The PDK used here is IHP SG13G2 with a modified .lib file: the timing, capacitance and power values were changed, while the .lef, .gds and wire RC files are unchanged. All results below are for the modified .lib, and differ from what the original PDK gives.

--- config.mk ---
export PLATFORM = ihp-sg13g2
export DESIGN_NAME = cu_microsequencer
export DESIGN_NICKNAME = d
export VERILOG_FILES = /design/src/rtl/cu_microsequencer.sv
export SDC_FILE = /design/constraint.sdc
export NUM_CORES = 1
export LEC_CHECK = 0
export BUFFER_PORTS_ARGS = -buffer_cell sg13g2_buf_2
export CORE_UTILIZATION = 25
export DETAILED_ROUTE_END_ITERATION = 16
export GPL_ROUTABILITY_DRIVEN = 0
export LIB_FILES = /design/modified/sg13g2_stdcell_typ_1p20V_25C.lib
export PLACE_DENSITY = 0.41
export SLEW_MARGIN = 10
export SYNTH_ARGS = -nofsm -noshare
export SYNTH_HDL_FRONTEND = slang
export SYNTH_SLANG_ARGS = --single-unit
--- constraint.sdc ---
create_clock -name clk -period 2.9 [get_ports clk]
set_input_delay 0.87 -clock clk [delete_from_list [all_inputs] [get_ports clk]]
set_output_delay 0.87 -clock clk [all_outputs]
set_load 0.005 [all_outputs]
--- src/rtl/cu_microsequencer.sv ---
// Microprogram sequencer: selects the next microstate address from the
// encoder, the control register or the incremented current address, with a
// single-level call/return register and a sticky sequencing-error flag.
//
// Next-address modes (n_sel), with ec = cond ^ inv:
//   000 enc_addr                 100 call: cr_addr, save inc
//   001 inc                      101 return: saved address (or RESET_ADDR + err)
//   010 ec ? cr_addr : inc       110 wait: ec ? inc : hold
//   011 ec ? cr_addr : enc_addr  111 hold
// stall freezes every register and outranks all modes.
module cu_microsequencer #(
   parameter int unsigned ADDR_W     = 8,
   parameter int unsigned RESET_ADDR = 0
) (
   input  logic              clk,
   input  logic              clr,
   input  logic              cond,
   input  logic              inv,
   input  logic [2:0]        n_sel,
   input  logic [ADDR_W-1:0] cr_addr,
   input  logic [ADDR_W-1:0] enc_addr,
   input  logic              stall,
   output logic [ADDR_W-1:0] state,
   output logic              ret_valid,
   output logic              err
);

   localparam logic [ADDR_W-1:0] L_RESET_ADDR = ADDR_W'(RESET_ADDR);
   localparam logic [ADDR_W-1:0] L_ONE        = ADDR_W'(1);

   typedef enum logic [2:0] {
      SEL_ENC    = 3'b000,
      SEL_INC    = 3'b001,
      SEL_BR_INC = 3'b010,
      SEL_BR_ENC = 3'b011,
      SEL_CALL   = 3'b100,
      SEL_RET    = 3'b101,
      SEL_WAIT   = 3'b110,
      SEL_HOLD   = 3'b111
   } sel_e;

   logic [ADDR_W-1:0] r_state;
   logic [ADDR_W-1:0] r_ret_addr;
   logic              r_ret_valid;
   logic              r_err;

   logic              w_ec;
   logic [ADDR_W-1:0] w_inc;
   logic [ADDR_W-1:0] w_state_nxt;
   logic [ADDR_W-1:0] w_ret_addr_nxt;
   logic              w_ret_valid_nxt;
   logic              w_err_nxt;

   assign w_ec  = cond ^ inv;
   assign w_inc = r_state + L_ONE;   // wraps naturally from all-ones to 0

   // Next-address selection and call/return bookkeeping for one microinstruction.
   always_comb begin
      w_state_nxt     = r_state;
      w_ret_addr_nxt  = r_ret_addr;
      w_ret_valid_nxt = r_ret_valid;
      w_err_nxt       = r_err;
      unique case (sel_e'(n_sel))
         SEL_ENC:    w_state_nxt = enc_addr;
         SEL_INC:    w_state_nxt = w_inc;
         SEL_BR_INC: w_state_nxt = w_ec ? cr_addr : w_inc;
         SEL_BR_ENC: w_state_nxt = w_ec ? cr_addr : enc_addr;
         SEL_CALL: begin
            // A second call overwrites the only return slot; flag the overflow.
            w_state_nxt     = cr_addr;
            w_ret_addr_nxt  = w_inc;
            w_ret_valid_nxt = 1'b1;
            if (r_ret_valid) w_err_nxt = 1'b1;
         end
         SEL_RET: begin
            if (r_ret_valid) begin
               w_state_nxt     = r_ret_addr;
               w_ret_valid_nxt = 1'b0;
            end else begin
               // Return with nothing saved: recover to the reset microstate.
               w_state_nxt = L_RESET_ADDR;
               w_err_nxt   = 1'b1;
            end
         end
         SEL_WAIT:   w_state_nxt = w_ec ? w_inc : r_state;
         SEL_HOLD:   w_state_nxt = r_state;
         default:    w_state_nxt = r_state;
      endcase
   end

   // Sequencer registers: async clear, frozen while stalled.
   always_ff @(posedge clk or negedge clr) begin
      if (!clr) begin
         r_state     <= L_RESET_ADDR;
         r_ret_addr  <= '0;
         r_ret_valid <= 1'b0;
         r_err       <= 1'b0;
      end else if (!stall) begin
         r_state     <= w_state_nxt;
         r_ret_addr  <= w_ret_addr_nxt;
         r_ret_valid <= w_ret_valid_nxt;
         r_err       <= w_err_nxt;
      end
   end

   assign state     = r_state;
   assign ret_valid = r_ret_valid;
   assign err       = r_err;

endmodule

--- ihp-sg13g2_excerpts/config.mk ---
# Excerpt of ihp-sg13g2/config.mk
# A value set with ?= is a default, which the design's own settings replace.
export DONT_USE_CELLS += \
sg13g2_lgcp_1 \
sg13g2_sighold \
sg13g2_slgcp_1 \
sg13g2_dfrbp_2
export MIN_ROUTING_LAYER    ?= Metal2
export MAX_ROUTING_LAYER    ?= Metal5
--- ihp-sg13g2_excerpts/tech.lef ---
# Excerpt of ihp-sg13g2/lef/sg13g2_tech.lef
LAYER Metal1
  TYPE ROUTING ;
  DIRECTION HORIZONTAL ;
  PITCH 0.42 ;
  WIDTH 0.16 ;
END Metal1
LAYER Metal2
  TYPE ROUTING ;
  DIRECTION VERTICAL ;
  PITCH 0.48 ;
  WIDTH 0.20 ;
END Metal2
LAYER Metal3
  TYPE ROUTING ;
  DIRECTION HORIZONTAL ;
  PITCH 0.42 ;
  WIDTH 0.20 ;
END Metal3
LAYER Metal4
  TYPE ROUTING ;
  DIRECTION VERTICAL ;
  PITCH 0.48 ;
  WIDTH 0.20 ;
END Metal4
LAYER Metal5
  TYPE ROUTING ;
  DIRECTION HORIZONTAL ;
  PITCH 0.42 ;
  WIDTH 0.20 ;
END Metal5
# Excerpt of ihp-sg13g2/lef/sg13g2_stdcell.lef
SITE CoreSite
  CLASS CORE ;
  SIZE 0.48 BY 3.78 ;
END CoreSite
--- ihp-sg13g2_excerpts/setRC.tcl ---
# Excerpt of ihp-sg13g2/setRC.tcl
# kohm/um and pF/um, for estimates until the routed wires are extracted.
set_layer_rc -layer Metal2 -resistance 2.53519E-03 -capacitance 1.69121E-04
set_layer_rc -layer Metal3 -resistance 1.54329E-03 -capacitance 1.82832E-04
set_layer_rc -layer Metal4 -resistance 6.31424E-04 -capacitance 1.66454E-04
set_layer_rc -layer Metal5 -resistance 6.84051E-04 -capacitance 8.57431E-05
set_wire_rc -signal -resistance 2.07259E-03 -capacitance 1.73072E-04
set_wire_rc -clock -resistance 2.48603E-03 -capacitance 1.44812E-04
--- ihp-sg13g2_excerpts/modified/cells.lib ---
/* Modified .lib (not the original IHP SG13G2 values) */
/* An excerpt, not the whole library; the values are the modified ones that the flow read. Cells:
   for some kinds of gate, the type with the most instances after synthesis of the first run. Some
   cells of the worst setup path after layout of the first run are included. Delay tables are given
   for some arcs of that path, cut to the rows and columns near its slews and loads. Where several
   tables fit an arc's edges, the slowest sets its delay; tables that set no delay on this path are
   left out. The other tables are samples, cut to their first index points. Everything else is left
   out. */
/* /design/modified/sg13g2_stdcell_typ_1p20V_25C.lib (modified) */
library (sg13g2_stdcell_typ_1p20V_25C) {
  delay_model : table_lookup;
  capacitive_load_unit (1,pf);
  leakage_power_unit : "1pW";
  time_unit : "1ns";
  voltage_unit : "1V";
  nom_voltage : 1.2;
  power_lut_template (POWER_7x7ds1) {
    variable_1 : input_transition_time;
    variable_2 : total_output_net_capacitance;
  }
  lu_table_template (TIMING_DELAY_7x7ds1) {
    variable_1 : input_net_transition;
    variable_2 : total_output_net_capacitance;
  }
  power_lut_template (passive_POWER_7x1ds1) {
    variable_1 : input_transition_time;
  }
  cell (sg13g2_a21oi_1) {
    area : 9.072;
    cell_leakage_power : 103.029;
    pin (Y) {
      direction : "output";
      function : "!((A1*A2)+B1)";
      timing () {
        related_pin : "A2";
        timing_sense : negative_unate;
        timing_type : combinational;
        cell_rise (TIMING_DELAY_7x7ds1) {
          index_1 ("0.0186, 0.0966");
          index_2 ("0.001, 0.0234, 0.039");
          values ( \
            "0.0967041, 0.328154, 0.487164", \
            "0.146299, 0.386561, 0.54582" \
          );
        }
      }
      internal_power () {
        related_pin : "B1";
        rise_power (POWER_7x7ds1) {
          index_1 ("0.0186, 0.0966, 0.174");
          index_2 ("0.001, 0.0234");
          values ( \
            "0.00257959, 0.00309428", \
            "0.00251122, 0.00280801", \
            "0.00268836, 0.00271996" \
          );
        }
      }
    }
    pin (A1) {
      direction : "input";
      capacitance : 0.00331531;
      rise_capacitance : 0.00328451;
      fall_capacitance : 0.00334611;
    }
    pin (A2) {
      direction : "input";
      capacitance : 0.00335444;
      rise_capacitance : 0.0034054;
      fall_capacitance : 0.00330348;
    }
    pin (B1) {
      direction : "input";
      capacitance : 0.00316612;
      rise_capacitance : 0.00324368;
      fall_capacitance : 0.00308857;
    }
  }
  cell (sg13g2_a221oi_1) {
    area : 14.5152;
    pin (Y) {
      direction : "output";
      function : "!((A1*A2)+(B1*B2)+C1)";
      timing () {
        related_pin : "A1";
        timing_sense : negative_unate;
        timing_type : combinational;
        when : "(A2 * B1 * !B2 * !C1)";
        cell_rise (TIMING_DELAY_7x7ds1) {
          index_1 ("0.0186, 0.0966, 0.174");
          index_2 ("0.001, 0.0234, 0.039");
          values ( \
            "0.18795, 0.540936, 0.783061", \
            "0.237841, 0.594528, 0.837255", \
            "0.272467, 0.634925, 0.878168" \
          );
        }
      }
    }
    pin (A1) {
      direction : "input";
      capacitance : 0.00326321;
      rise_capacitance : 0.00323537;
      fall_capacitance : 0.00329104;
    }
    pin (A2) {
      direction : "input";
      capacitance : 0.00330272;
      rise_capacitance : 0.00335584;
      fall_capacitance : 0.00324961;
    }
    pin (B1) {
      direction : "input";
      capacitance : 0.00321698;
      rise_capacitance : 0.00320783;
      fall_capacitance : 0.00322614;
    }
    pin (B2) {
      direction : "input";
      capacitance : 0.00332265;
      rise_capacitance : 0.00339378;
      fall_capacitance : 0.00325153;
    }
    pin (C1) {
      direction : "input";
      capacitance : 0.00314149;
      rise_capacitance : 0.00322671;
      fall_capacitance : 0.00305627;
    }
  }
  cell (sg13g2_and2_1) {
    area : 9.072;
    cell_leakage_power : 141.738;
    pin (X) {
      direction : "output";
      function : "(A*B)";
      timing () {
        related_pin : "A";
        timing_sense : positive_unate;
        timing_type : combinational;
        cell_rise (TIMING_DELAY_7x7ds1) {
          index_1 ("0.0186, 0.0966");
          index_2 ("0.001, 0.0234, 0.039");
          values ( \
            "0.106739, 0.217482, 0.287844", \
            "0.158564, 0.270874, 0.341114" \
          );
        }
      }
    }
    pin (A) {
      direction : "input";
      capacitance : 0.00310192;
      rise_capacitance : 0.00310413;
      fall_capacitance : 0.0030997;
    }
    pin (B) {
      direction : "input";
      capacitance : 0.00309407;
      rise_capacitance : 0.00315919;
      fall_capacitance : 0.00302894;
    }
  }
  cell (sg13g2_buf_1) {
    area : 7.2576;
    pin (X) {
      direction : "output";
      function : "A";
      timing () {
        related_pin : "A";
        timing_sense : positive_unate;
        timing_type : combinational;
        cell_rise (TIMING_DELAY_7x7ds1) {
          index_1 ("0.3294, 0.6408");
          index_2 ("0.0234, 0.039, 0.0648");
          values ( \
            "0.318245, 0.386512, 0.498941", \
            "0.390943, 0.458624, 0.57091" \
          );
        }
      }
    }
    pin (A) {
      direction : "input";
      capacitance : 0.00228602;
      rise_capacitance : 0.00231566;
      fall_capacitance : 0.00225639;
    }
  }
  cell (sg13g2_buf_8) {
    area : 23.5872;
    cell_leakage_power : 568.006;
    pin (X) {
      direction : "output";
      function : "A";
    }
    pin (A) {
      direction : "input";
      capacitance : 0.00865144;
      rise_capacitance : 0.00879594;
      fall_capacitance : 0.00850695;
    }
  }
  cell (sg13g2_dfrbpq_1) {
    area : 48.9888;
    cell_leakage_power : 510.516;
    pin (Q) {
      direction : "output";
      function : "IQ";
      timing () {
        related_pin : "CLK";
        timing_sense : non_unate;
        timing_type : rising_edge;
        cell_rise (TIMING_DELAY_7x7ds1) {
          index_1 ("0.0186, 0.0966, 0.174");
          index_2 ("0.001, 0.0234");
          values ( \
            "0.29543, 0.418741", \
            "0.366439, 0.490837", \
            "0.414953, 0.539122" \
          );
        }
      }
    }
    pin (CLK) {
      direction : "input";
      capacitance : 0.00240962;
      rise_capacitance : 0.00258333;
      fall_capacitance : 0.00220696;
      internal_power () {
        rise_power (passive_POWER_7x1ds1) {
          index_1 ("0.0186, 0.0966, 0.174");
          values ( \
            "0.012041, 0.0116199, 0.0116487" \
          );
        }
      }
    }
    pin (D) {
      direction : "input";
      capacitance : 0.00123507;
      rise_capacitance : 0.00122629;
      fall_capacitance : 0.00124386;
    }
    pin (RESET_B) {
      direction : "input";
      capacitance : 0.00442539;
      rise_capacitance : 0.00443403;
      fall_capacitance : 0.00441819;
    }
    ff (IQ,IQN) {
      clear : "RESET_B'";
      clocked_on : "CLK";
      next_state : "D";
    }
  }
  cell (sg13g2_inv_1) {
    area : 5.4432;
    cell_leakage_power : 56.0728;
    pin (Y) {
      direction : "output";
      function : "!(A)";
      timing () {
        related_pin : "A";
        timing_sense : negative_unate;
        timing_type : combinational;
        cell_rise (TIMING_DELAY_7x7ds1) {
          index_1 ("0.0186, 0.0966");
          index_2 ("0.001, 0.0234, 0.039");
          values ( \
            "0.0240607, 0.0993294, 0.14992", \
            "0.0466051, 0.149033, 0.20164" \
          );
        }
      }
    }
    pin (A) {
      direction : "input";
      capacitance : 0.00318287;
      rise_capacitance : 0.00324031;
      fall_capacitance : 0.00312544;
    }
  }
  cell (sg13g2_mux2_1) {
    area : 18.144;
    cell_leakage_power : 342.411;
    pin (X) {
      direction : "output";
      function : "(!S*A0)+(S*A1)";
      timing () {
        related_pin : "A0";
        timing_sense : positive_unate;
        timing_type : combinational;
        cell_rise (TIMING_DELAY_7x7ds1) {
          index_1 ("0.0186, 0.0966");
          index_2 ("0.001, 0.0234, 0.039");
          values ( \
            "0.093315, 0.176728, 0.229158", \
            "0.135262, 0.219067, 0.271612" \
          );
        }
      }
    }
    pin (A0) {
      direction : "input";
      capacitance : 0.00244688;
      rise_capacitance : 0.00248425;
      fall_capacitance : 0.00240951;
    }
    pin (A1) {
      direction : "input";
      capacitance : 0.00253846;
      rise_capacitance : 0.00257567;
      fall_capacitance : 0.00250124;
    }
    pin (S) {
      direction : "input";
      capacitance : 0.00444427;
      rise_capacitance : 0.004485;
      fall_capacitance : 0.00440355;
    }
  }
  cell (sg13g2_nand3_1) {
    area : 9.072;
    cell_leakage_power : 61.9012;
    pin (Y) {
      direction : "output";
      function : "!(A*B*C)";
      timing () {
        related_pin : "A";
        timing_sense : negative_unate;
        timing_type : combinational;
        cell_rise (TIMING_DELAY_7x7ds1) {
          index_1 ("0.0186, 0.0966");
          index_2 ("0.001, 0.0234, 0.039");
          values ( \
            "0.035866, 0.125142, 0.185676", \
            "0.0690119, 0.185315, 0.247796" \
          );
        }
      }
    }
    pin (A) {
      direction : "input";
      capacitance : 0.00262059;
      rise_capacitance : 0.00265332;
      fall_capacitance : 0.00258786;
    }
    pin (B) {
      direction : "input";
      capacitance : 0.00273864;
      rise_capacitance : 0.00283457;
      fall_capacitance : 0.0026427;
    }
    pin (C) {
      direction : "input";
      capacitance : 0.00271104;
      rise_capacitance : 0.00282123;
      fall_capacitance : 0.00260086;
    }
  }
  cell (sg13g2_nor2_1) {
    area : 7.2576;
    cell_leakage_power : 89.5574;
    pin (Y) {
      direction : "output";
      function : "!(A+B)";
      timing () {
        related_pin : "A";
        timing_sense : negative_unate;
        timing_type : combinational;
        cell_rise (TIMING_DELAY_7x7ds1) {
          index_1 ("0.0186, 0.0966");
          index_2 ("0.001, 0.0234, 0.039");
          values ( \
            "0.0528544, 0.217875, 0.330997", \
            "0.0826694, 0.25709, 0.370592" \
          );
        }
      }
    }
    pin (A) {
      direction : "input";
      capacitance : 0.00325353;
      rise_capacitance : 0.00322303;
      fall_capacitance : 0.00328402;
    }
    pin (B) {
      direction : "input";
      capacitance : 0.00312339;
      rise_capacitance : 0.00320226;
      fall_capacitance : 0.00304451;
    }
  }
  cell (sg13g2_o21ai_1) {
    area : 9.072;
    cell_leakage_power : 174.763;
    pin (Y) {
      direction : "output";
      function : "!((A1+A2)*B1)";
      timing () {
        related_pin : "A1";
        timing_sense : negative_unate;
        timing_type : combinational;
        cell_fall (TIMING_DELAY_7x7ds1) {
          index_1 ("0.0966, 0.174, 0.3294");
          index_2 ("0.001, 0.0234, 0.039");
          values ( \
            "0.0812655, 0.195976, 0.268326", \
            "0.0997735, 0.228991, 0.304199", \
            "0.123732, 0.282549, 0.366246" \
          );
        }
      }
      internal_power () {
        related_pin : "B1";
        rise_power (POWER_7x7ds1) {
          index_1 ("0.0186, 0.0966, 0.174");
          index_2 ("0.001, 0.0234");
          values ( \
            "0.00158805, 0.00206962", \
            "0.00144423, 0.0018483", \
            "0.00158327, 0.00171265" \
          );
        }
      }
    }
    pin (A1) {
      direction : "input";
      capacitance : 0.00438302;
      rise_capacitance : 0.00450343;
      fall_capacitance : 0.0042626;
    }
    pin (A2) {
      direction : "input";
      capacitance : 0.00434278;
      rise_capacitance : 0.0045858;
      fall_capacitance : 0.00409976;
    }
    pin (B1) {
      direction : "input";
      capacitance : 0.00417252;
      rise_capacitance : 0.00428951;
      fall_capacitance : 0.00405553;
    }
  }
  cell (sg13g2_or2_1) {
    area : 9.072;
    cell_leakage_power : 91.916;
    pin (X) {
      direction : "output";
      function : "(A+B)";
      timing () {
        related_pin : "A";
        timing_sense : positive_unate;
        timing_type : combinational;
        cell_rise (TIMING_DELAY_7x7ds1) {
          index_1 ("0.0186, 0.0966, 0.174");
          index_2 ("0.001, 0.0234");
          values ( \
            "0.076095, 0.16516", \
            "0.126266, 0.216038", \
            "0.158621, 0.249566" \
          );
        }
      }
    }
    pin (A) {
      direction : "input";
      capacitance : 0.00264156;
      rise_capacitance : 0.00263145;
      fall_capacitance : 0.00265166;
    }
    pin (B) {
      direction : "input";
      capacitance : 0.00245792;
      rise_capacitance : 0.00251339;
      fall_capacitance : 0.00240244;
    }
  }
  cell (sg13g2_xnor2_1) {
    area : 14.5152;
    cell_leakage_power : 148.023;
    pin (Y) {
      direction : "output";
      function : "!(A^B)";
      timing () {
        related_pin : "A";
        timing_sense : positive_unate;
        timing_type : combinational;
        when : "B";
        cell_fall (TIMING_DELAY_7x7ds1) {
          index_1 ("0.0186, 0.0966");
          index_2 ("0.001, 0.0234, 0.039");
          values ( \
            "0.124588, 0.293912, 0.406397", \
            "0.186784, 0.356464, 0.46921" \
          );
        }
      }
    }
    pin (A) {
      direction : "input";
      capacitance : 0.00607153;
      rise_capacitance : 0.00610738;
      fall_capacitance : 0.00603569;
    }
    pin (B) {
      direction : "input";
      capacitance : 0.00549537;
      rise_capacitance : 0.00551838;
      fall_capacitance : 0.00547237;
    }
  }
}
The following results are with the modified .lib, not the original.
# Cells and area after synthesis of the first run, for the excerpt's cell types
# synth_cells_by_type
cell	n	area_um2
dfrbpq_1	18	881.8
a21oi_1	16	145.2
o21ai_1	12	108.9
nor2_1	12	87.1
nand3_1	8	72.6
xnor2_1	7	101.6
a221oi_1	6	87.1
inv_1	6	32.7
buf_8	3	70.8
and2_1	3	27.2
or2_1	2	18.1
mux2_1	1	18.1
other types (19)	44	480.5
total	138	2131.6

# Cell delays on the worst setup path of the routed design of the first run
# Loads are pin plus wire capacitance. Wire resistance can move a delay away from a plain table lookup.
# layout_path_start
path_type	input-to-reg
port_arrival_ns	0.8700
# layout_arcs
cell	pins	edges	wire_delay_in_ns	input_transition_ns	load_pF	arc_delay_ns	t_out_ns
buf_2	A->X	fall->fall	0.0000	0.0001	0.0146	0.1109	0.9809
xnor2_1	A->Y	fall->fall	0.0001	0.0532	0.0082	0.2070	1.1881
a221oi_1	A1->Y	fall->rise	0.0001	0.1198	0.0158	0.4857	1.6739
buf_1	A->X	rise->rise	0.0003	0.4514	0.0292	0.3717	2.0459
o21ai_1	A1->Y	rise->fall	0.0001	0.1998	0.0042	0.1230	2.1690
a21oi_1	A2->Y	fall->rise	0.0000	0.0775	0.0056	0.1825	2.3515
o21ai_1	B1->Y	rise->fall	0.0000	0.1480	0.0028	0.0764	2.4279
# layout_path_end
arrival_time_ns	2.4279
t_required_ns	2.9875
slack_ns	0.5596

The following results are with the modified .lib, not the original.
==> results of run 1 <==
==> worst paths after layout <==
path,startpoint,to,slack (ps),cells after the start
worst max-delay path,cond,state[5]$_DFFE_PN0P_,560,7
worst min-delay path,r_ret_addr[0]$_DFFE_PN0P_,r_ret_addr[0]$_DFFE_PN0P_,560,1
worst max register to register,state[1]$_DFFE_PN0P_,r_ret_addr[7]$_DFFE_PN0P_,780,4
worst min register to register,r_ret_addr[0]$_DFFE_PN0P_,r_ret_addr[0]$_DFFE_PN0P_,560,1
max in group asynchronous,clr,r_ret_addr[2]$_DFFE_PN0P_,1380,2
min in group asynchronous,clr,state[7]$_DFFE_PN0P_,1020,1
==> cell usage after synthesis (2+ instances only) <==
master    number
a21oi_1       16
buf_8          3
xnor2_1        7
o21ai_1       12
nand2_1        7
nor2b_1        6
nand3_1        8
buf_2          3
a221oi_1       6
nand2b_1       2
nor3_1         2
inv_1          6
dfrbpq_1      18
nor2_1        12
or2_1          2
a21o_1         2
a22oi_1        8
xor2_1         3
and2_1         3
==> worst reg2reg max path: stages (launching register included) <==
cell,delay [ps]
dfrbpq_1,540
and4_1,490
nand4_1,350
xor2_1,300
a21oi_1,190
==> logic make-up (layout without fill, tap and decap cells) <==
group	after synthesis	count (layout)	share of synthesized area
buffers and inverters	13	59	0.0681
AOI/OAI and AO/OA	46	46	0.226
DFF	18	18	0.414
xor gates and xnor gates	10	10	0.0681
muxes	1	1	0.00851
and+or+nand+nor	50	50	0.215
==> state kept, by name (all words and copies together), names as in the netlist <==
| name | cells |
|---|---|
| r_ret_addr | 8 |
| state | 8 |
| ret_valid | 1 |
| err | 1 |
==> power by group through the flow <==
stage | sequential (mW) | combinational (mW) | clock [mW]
floorplan | 0.486 | 0.0986 | 0
global placement | 0.496 | 0.153 | 0
detailed placement | 0.498 | 0.151 | 0
CTS | 0.490 | 0.155 | 0.125
global route | 0.496 | 0.175 | 0.136
finish | 0.489 | 0.153 | 0.120
==> area by class of cell <==
| type | count | area (um2) |
|---|---|---|
| timing repair buffer | 46 | 397 |
| inverter | 6 | 32.7 |
| multi-input combinational | 107 | 1100 |
| sequential | 18 | 882 |
| clock buffer | 7 | 90.7 |
| fill | 578 | 5810 |
==> layout by cell type, fill, tap and decap left out, types with 2 or more instances in the layout <==
cell	instances
buf_2	37
dfrbpq_1	18
a21oi_1	16
nor2_1	12
o21ai_1	12
buf_1	11
a22oi_1	8
nand3_1	8
xnor2_1	7
nand2_1	7
nor2b_1	6
a221oi_1	6
inv_1	6
buf_4	5
xor2_1	3
and2_1	3
nand2b_1	2
a21o_1	2
or2_1	2
nor3_1	2
==> per-layer routing <==
layer	wire length, um	vias to the layer above	global-route usage
Metal1	-	602	-
Metal2	2870	518	0.124
Metal3	2110	14	0.0703
Metal4	60	0	0
Metal5	0	-	0
==> reports/qor.csv, run 1 <==
metric;value;unit
area share of the largest cell type after synthesis;0.414;
Max IR drop VDD;0.00103;V
Layout Cells excl Fill;184;
Clock Pin Slew Worst Setup and Hold Paths;60;ps
DR pass1 iterations;4;
via count;1134;
DP Cell Count;177;
synthesized flop and latch total;18;
Die ar.;16200;um2
nets;208;
most used cell, CP;o21ai_1;
combinational power share;0.200;
root cell of the clock tree;buf_4;
maximum clock frequency;0.427;GHz
CTS Buffer Depth;2;
CP top delay family;compound AO/OA/AOI/OAI gates;
initial antenna violation count;0;
sequential fraction of the synthesis area;0.414;
Switching Fraction;0.235;
Max FO, Critical Path;6;
Post-CTS Hold Buffers;0;
pins over their fanout limit;0;
TritonCTS sink count;18;
Netlist cell types;31;
element type at the critical path end;flop;
period utilization;0.807;
Primary FF master, synth;dfrbpq_1;
dpl ws;247;ps
Critical Path RT;2990;ps
final core utilization;0.301;
Leak;318;nW
cell taking the most area after synthesis;dfrbpq_1;
Ports;34;
Final Power;762;uW
Starting DRT DRC Count;69;
drt wl/cell;27.4;um
RSZ-0062 raised after global routing;false;
htree depth;2;
area delta synth->final;17.6;%
die extent in x;127;um
first-pass GRT wire length;8.04;mm
Pint;583;uW
largest cells by area after synthesis;dfrbpq_1 41%, a21oi_1 6.8%, o21ai_1 5.1%;
largest net degree at the start of global routing;9;
CP Launch Type;primary input;
total routed wirelength;5.05;mm
Rel. slew slack;0.820;
share of layout cells above drive strength 1;0.261;
Pwr Density;304;nW/um2
run status;finished clean;
Starting Density;0.256;
dpl cell area;2420;um2
Antenna Cells;0;
Residual DRC;0;
Hold Crit Class;reg -> reg;
minimum clock period;2340;ps
TritonCTS clock tree;built;
Post-Syn Area;2130;um2
max cap viols;0;
PostCTS Resize Cnt;0;
Synth Net Count;162;
Via-to-Cell Ratio;6.16;
IO buf count;33;
WP data arrival;2430;ps
fin area;2510;um2
Final setup viols;0;
hpwl dp;4.04;mm
CP max stage delay;490;ps
critical path class;in -> reg;
worst slew pin tran;451;ps
clock power share;0.158;
part of the power in registers;0.642;
Max Slew Vio Count;0;
Fin Clk Skew;6.44;ps
Hold WS;559;ps
WP buf/inv;2;
Psw;179;uW
vias in the first global route;1163;
CP max stage cell;a221oi_1;
Num CTS Buffers;5;
Tapcells;0;
Critical Path, Cell by Cell;buf_2, xnor2_1, a221oi_1, buf_1, o21ai_1, a21oi_1, o21ai_1;
DIE HEIGHT;127;um
setup TNS;0;ps
num rows;24;
worst skew pair latency;320;ps
Final ANT Viol Nets;0;
number of hold violations in the final report;0;
cell count after synthesis;138;
total congestion overflow;0;
Mean Syn Cell Area;15.4;um2
Tot GR Track Use;0.0470;
Yosys warnings;1;
Post-CTS Setup Inserts;0;
final worst-path setup slack;560;ps
core area;8320;um2
No activity file was read; power rests on OpenSTA's default activity.
==> run 2, diff against run 1 <==
--- a/config.mk
+++ b/config.mk
@@ -10,7 +10,7 @@
 export DETAILED_ROUTE_END_ITERATION = 16
 export GPL_ROUTABILITY_DRIVEN = 0
 export LIB_FILES = /design/modified/sg13g2_stdcell_typ_1p20V_25C.lib
-export PLACE_DENSITY = 0.41
+export PLACE_DENSITY = 0.43
 export SLEW_MARGIN = 10
 export SYNTH_ARGS = -nofsm -noshare
 export SYNTH_HDL_FRONTEND = slang
==> constraint.sdc (replaced) <==
create_clock -name clk -period 1.9 [get_ports clk]
set_input_delay 0.57 -clock clk [delete_from_list [all_inputs] [get_ports clk]]
set_output_delay 0.57 -clock clk [all_outputs]
set_load 0.005 [all_outputs]
The following results are with the modified .lib, not the original.
==> run 2 against run 1 <==
Against the previous run: the run now ends with negative setup slack unresolved; core utilization increased by 4.3 points; worst hold slack gained 2.5 ps; clock power up 51%; clock skew increased by 1.5 ps; die area unchanged; first-iteration DRC count down 19%; final area grew 14%; sequential share of layout area shrank 4.4 points; flip-flop and latch count did not move; routed wire length is 1.6% higher; non-clock buffer count is 26 higher; via count grew 7.9%; critical path type unchanged; critical endpoint is now state[1]$_DFFE_PN0P_; highest routed layer unchanged.
==> reports/qor.csv, run 2 (synthesis results as in run 1) <==
metric;value;unit;change
Pwr Density;419;nW/um2;+38%
max cap viols;0;;unchanged
Crit Reg-Reg Startpoint;state[1]$_DFFE_PN0P_;;
Antenna Cells;0;;unchanged
share of layout cells above drive strength 1;0.314;;+0.0534
Rel. slew slack;0.820;;about the same
worst skew pair latency;320;ps;about the same
Hold Crit Class;in -> reg;;
Ports;34;;unchanged
Final ANT Viol Nets;0;;unchanged
Leak;302;nW;-5.0%
total congestion overflow;0;;unchanged
worst hold start;enc_addr[7];;
dpl ws;-453;ps;-700 ps
drt wl/cell;24.4;um;-11%
worst slew pin tran;452;ps;+0.870 ps
WP data arrival;2040;ps;-390 ps
final worst-path setup slack;-60.7;ps;-620 ps
minimum clock period;1960;ps;
CP Launch Type;primary input;;
failing checks;negative setup slack;;
final core utilization;0.345;;+0.0434
Max FO, Critical Path;5;;-1
number of hold violations in the final report;0;;unchanged
vias in the first global route;1292;;+11%
Final setup viols;3;;+3
CP max stage cell;a221oi_1;;
Critical Path RT;1980;ps;-1010 ps
CP max stage delay;460;ps;-30 ps
htree depth;2;;unchanged
Max Slew Vio Count;0;;unchanged
Via-to-Cell Ratio;5.83;;-5.4%
Critical Path, Cell by Cell;buf_16, xnor2_1, a221oi_1, buf_2, o21ai_1, a21oi_2, o21ai_1;;
pins over their fanout limit;0;;unchanged
Residual DRC;0;;unchanged
IO buf count;33;;unchanged
nets;234;;+13%
total routed wirelength;5.13;mm;+1.6%
period utilization;1.03;;
maximum clock frequency;0.510;GHz;
num rows;24;;unchanged
Starting Density;0.256;;unchanged
Final Power;1.20;mW;+58%
CTS Buffer Depth;2;;unchanged
register-to-register setup slack;130;ps;-650 ps
element type at the critical path end;flop;;
run status;finished with violations;;
Max IR drop VDD;0.00479;V;+360%
hpwl dp;4.19;mm;+3.6%
commonest cells after routing, fill and taps aside;40 x buf_2, 30 x buf_1, 17 x dfrbpq_1;;
largest net degree at the start of global routing;9;;unchanged
TritonCTS clock tree;built;;
Fin Clk Skew;7.94;ps;+1.51 ps
Tapcells;0;;unchanged
TritonCTS sink count;18;;unchanged
via count;1224;;+7.9%
Die ar.;16200;um2;unchanged
WHS Path Cells;3;;+2
# fillers;568;;-1.7%
Post-CTS Hold Buffers;0;;unchanged
first-pass GRT wire length;8.10;mm;+0.81%
DIE HEIGHT;127;um;unchanged
core area;8320;um2;unchanged
root cell of the clock tree;buf_4;;
DR pass1 iterations;4;;unchanged
Starting DRT DRC Count;56;;-19%
FF-to-FF path depth;5;;+1
r2r endpoint;r_ret_addr[5]$_DFFE_PN0P_;;
area delta synth->final;34.6;%;
Num CTS Buffers;5;;unchanged
critical path class;in -> reg;;
Hold WS;561;ps;+2.54 ps
die extent in x;127;um;unchanged
RSZ-0062 raised after global routing;true;;
initial antenna violation count;0;;unchanged
Tot GR Track Use;0.0466;;-0.000384
Clock Pin Slew Worst Setup and Hold Paths;60;ps;about the same
most used cell, CP;o21ai_1;;
commonest non-fill, non-tap cell in the layout;buf_2;;
terminating pin of the worst hold path;state[7]$_DFFE_PN0P_;;
==> run 2: cell types whose count changed in the layout (fill, tap and decap cells not counted), sizes merged <==
cell / delta
buf: +26
==> run 2: final cells by class <==
type / count / area (um2) / area share
multi-input combinational: 107 / 1160 / 0.405
sequential: 18 / 884 / 0.308
timing repair buffer: 72 / 700 / 0.244
clock buffer: 7 / 90.7 / 0.0316
inverter: 6 / 32.7 / 0.0114
==> run 2: critical path: cells and delay by family <==
family                    cells  cell delay [ps]
xor gates and xnor gates      1              200
buffers and inverters         2              440
AOI/OAI and AO/OA             4              830
==> run 2: metrics by stage <==
step | setup TNS [ps] | std cells | cell area, um2
CTS | -32.1 | 209 | 2820
finish | -109 | 210 | 2870
detailed placement | -3950 | 200 | 2630
global placement | -4250 | 200 | 2630
global route | -678 | 210 | 2870
floorplan | -276 | 138 | 2150
==> run 2: where the power goes <==
group          internal, mW  total, mW  switching (mW)
clock                0.0939      0.181          0.0866
combinational         0.135      0.284           0.148
sequential            0.688      0.738          0.0502
total                 0.917       1.20           0.285
==> run 2: metal layers <==
| layer | wire, um | global-route usage |
|---|---|---|
| Metal2 | 2750 | 0.118 |
| Metal3 | 2320 | 0.0739 |
| Metal4 | 54 | 0 |
| Metal5 | 0 | 0 |
==> run 2: repair_timing <==
action | CTS | global route
setup buffers | 2 | 1
pin swaps | 4 | 6
resized for setup | 6 | 9
endpoints found under the setup margin | 7 | 10
cloned | 0 | 0
==> run 2: worst max-delay path by stage <==
stage             start              endpoint  cells after the start
2_1_floorplan      cond  state[4]$_DFFE_PN0P_                      5
3_3_place_gp   n_sel[2]  state[5]$_DFFE_PN0P_                      5
6_report            inv  state[1]$_DFFE_PN0P_                      7
3_5_place_dp       cond  state[1]$_DFFE_PN0P_                      7
5_1_grt             inv  state[1]$_DFFE_PN0P_                      7
4_1_cts             inv  state[1]$_DFFE_PN0P_                      7
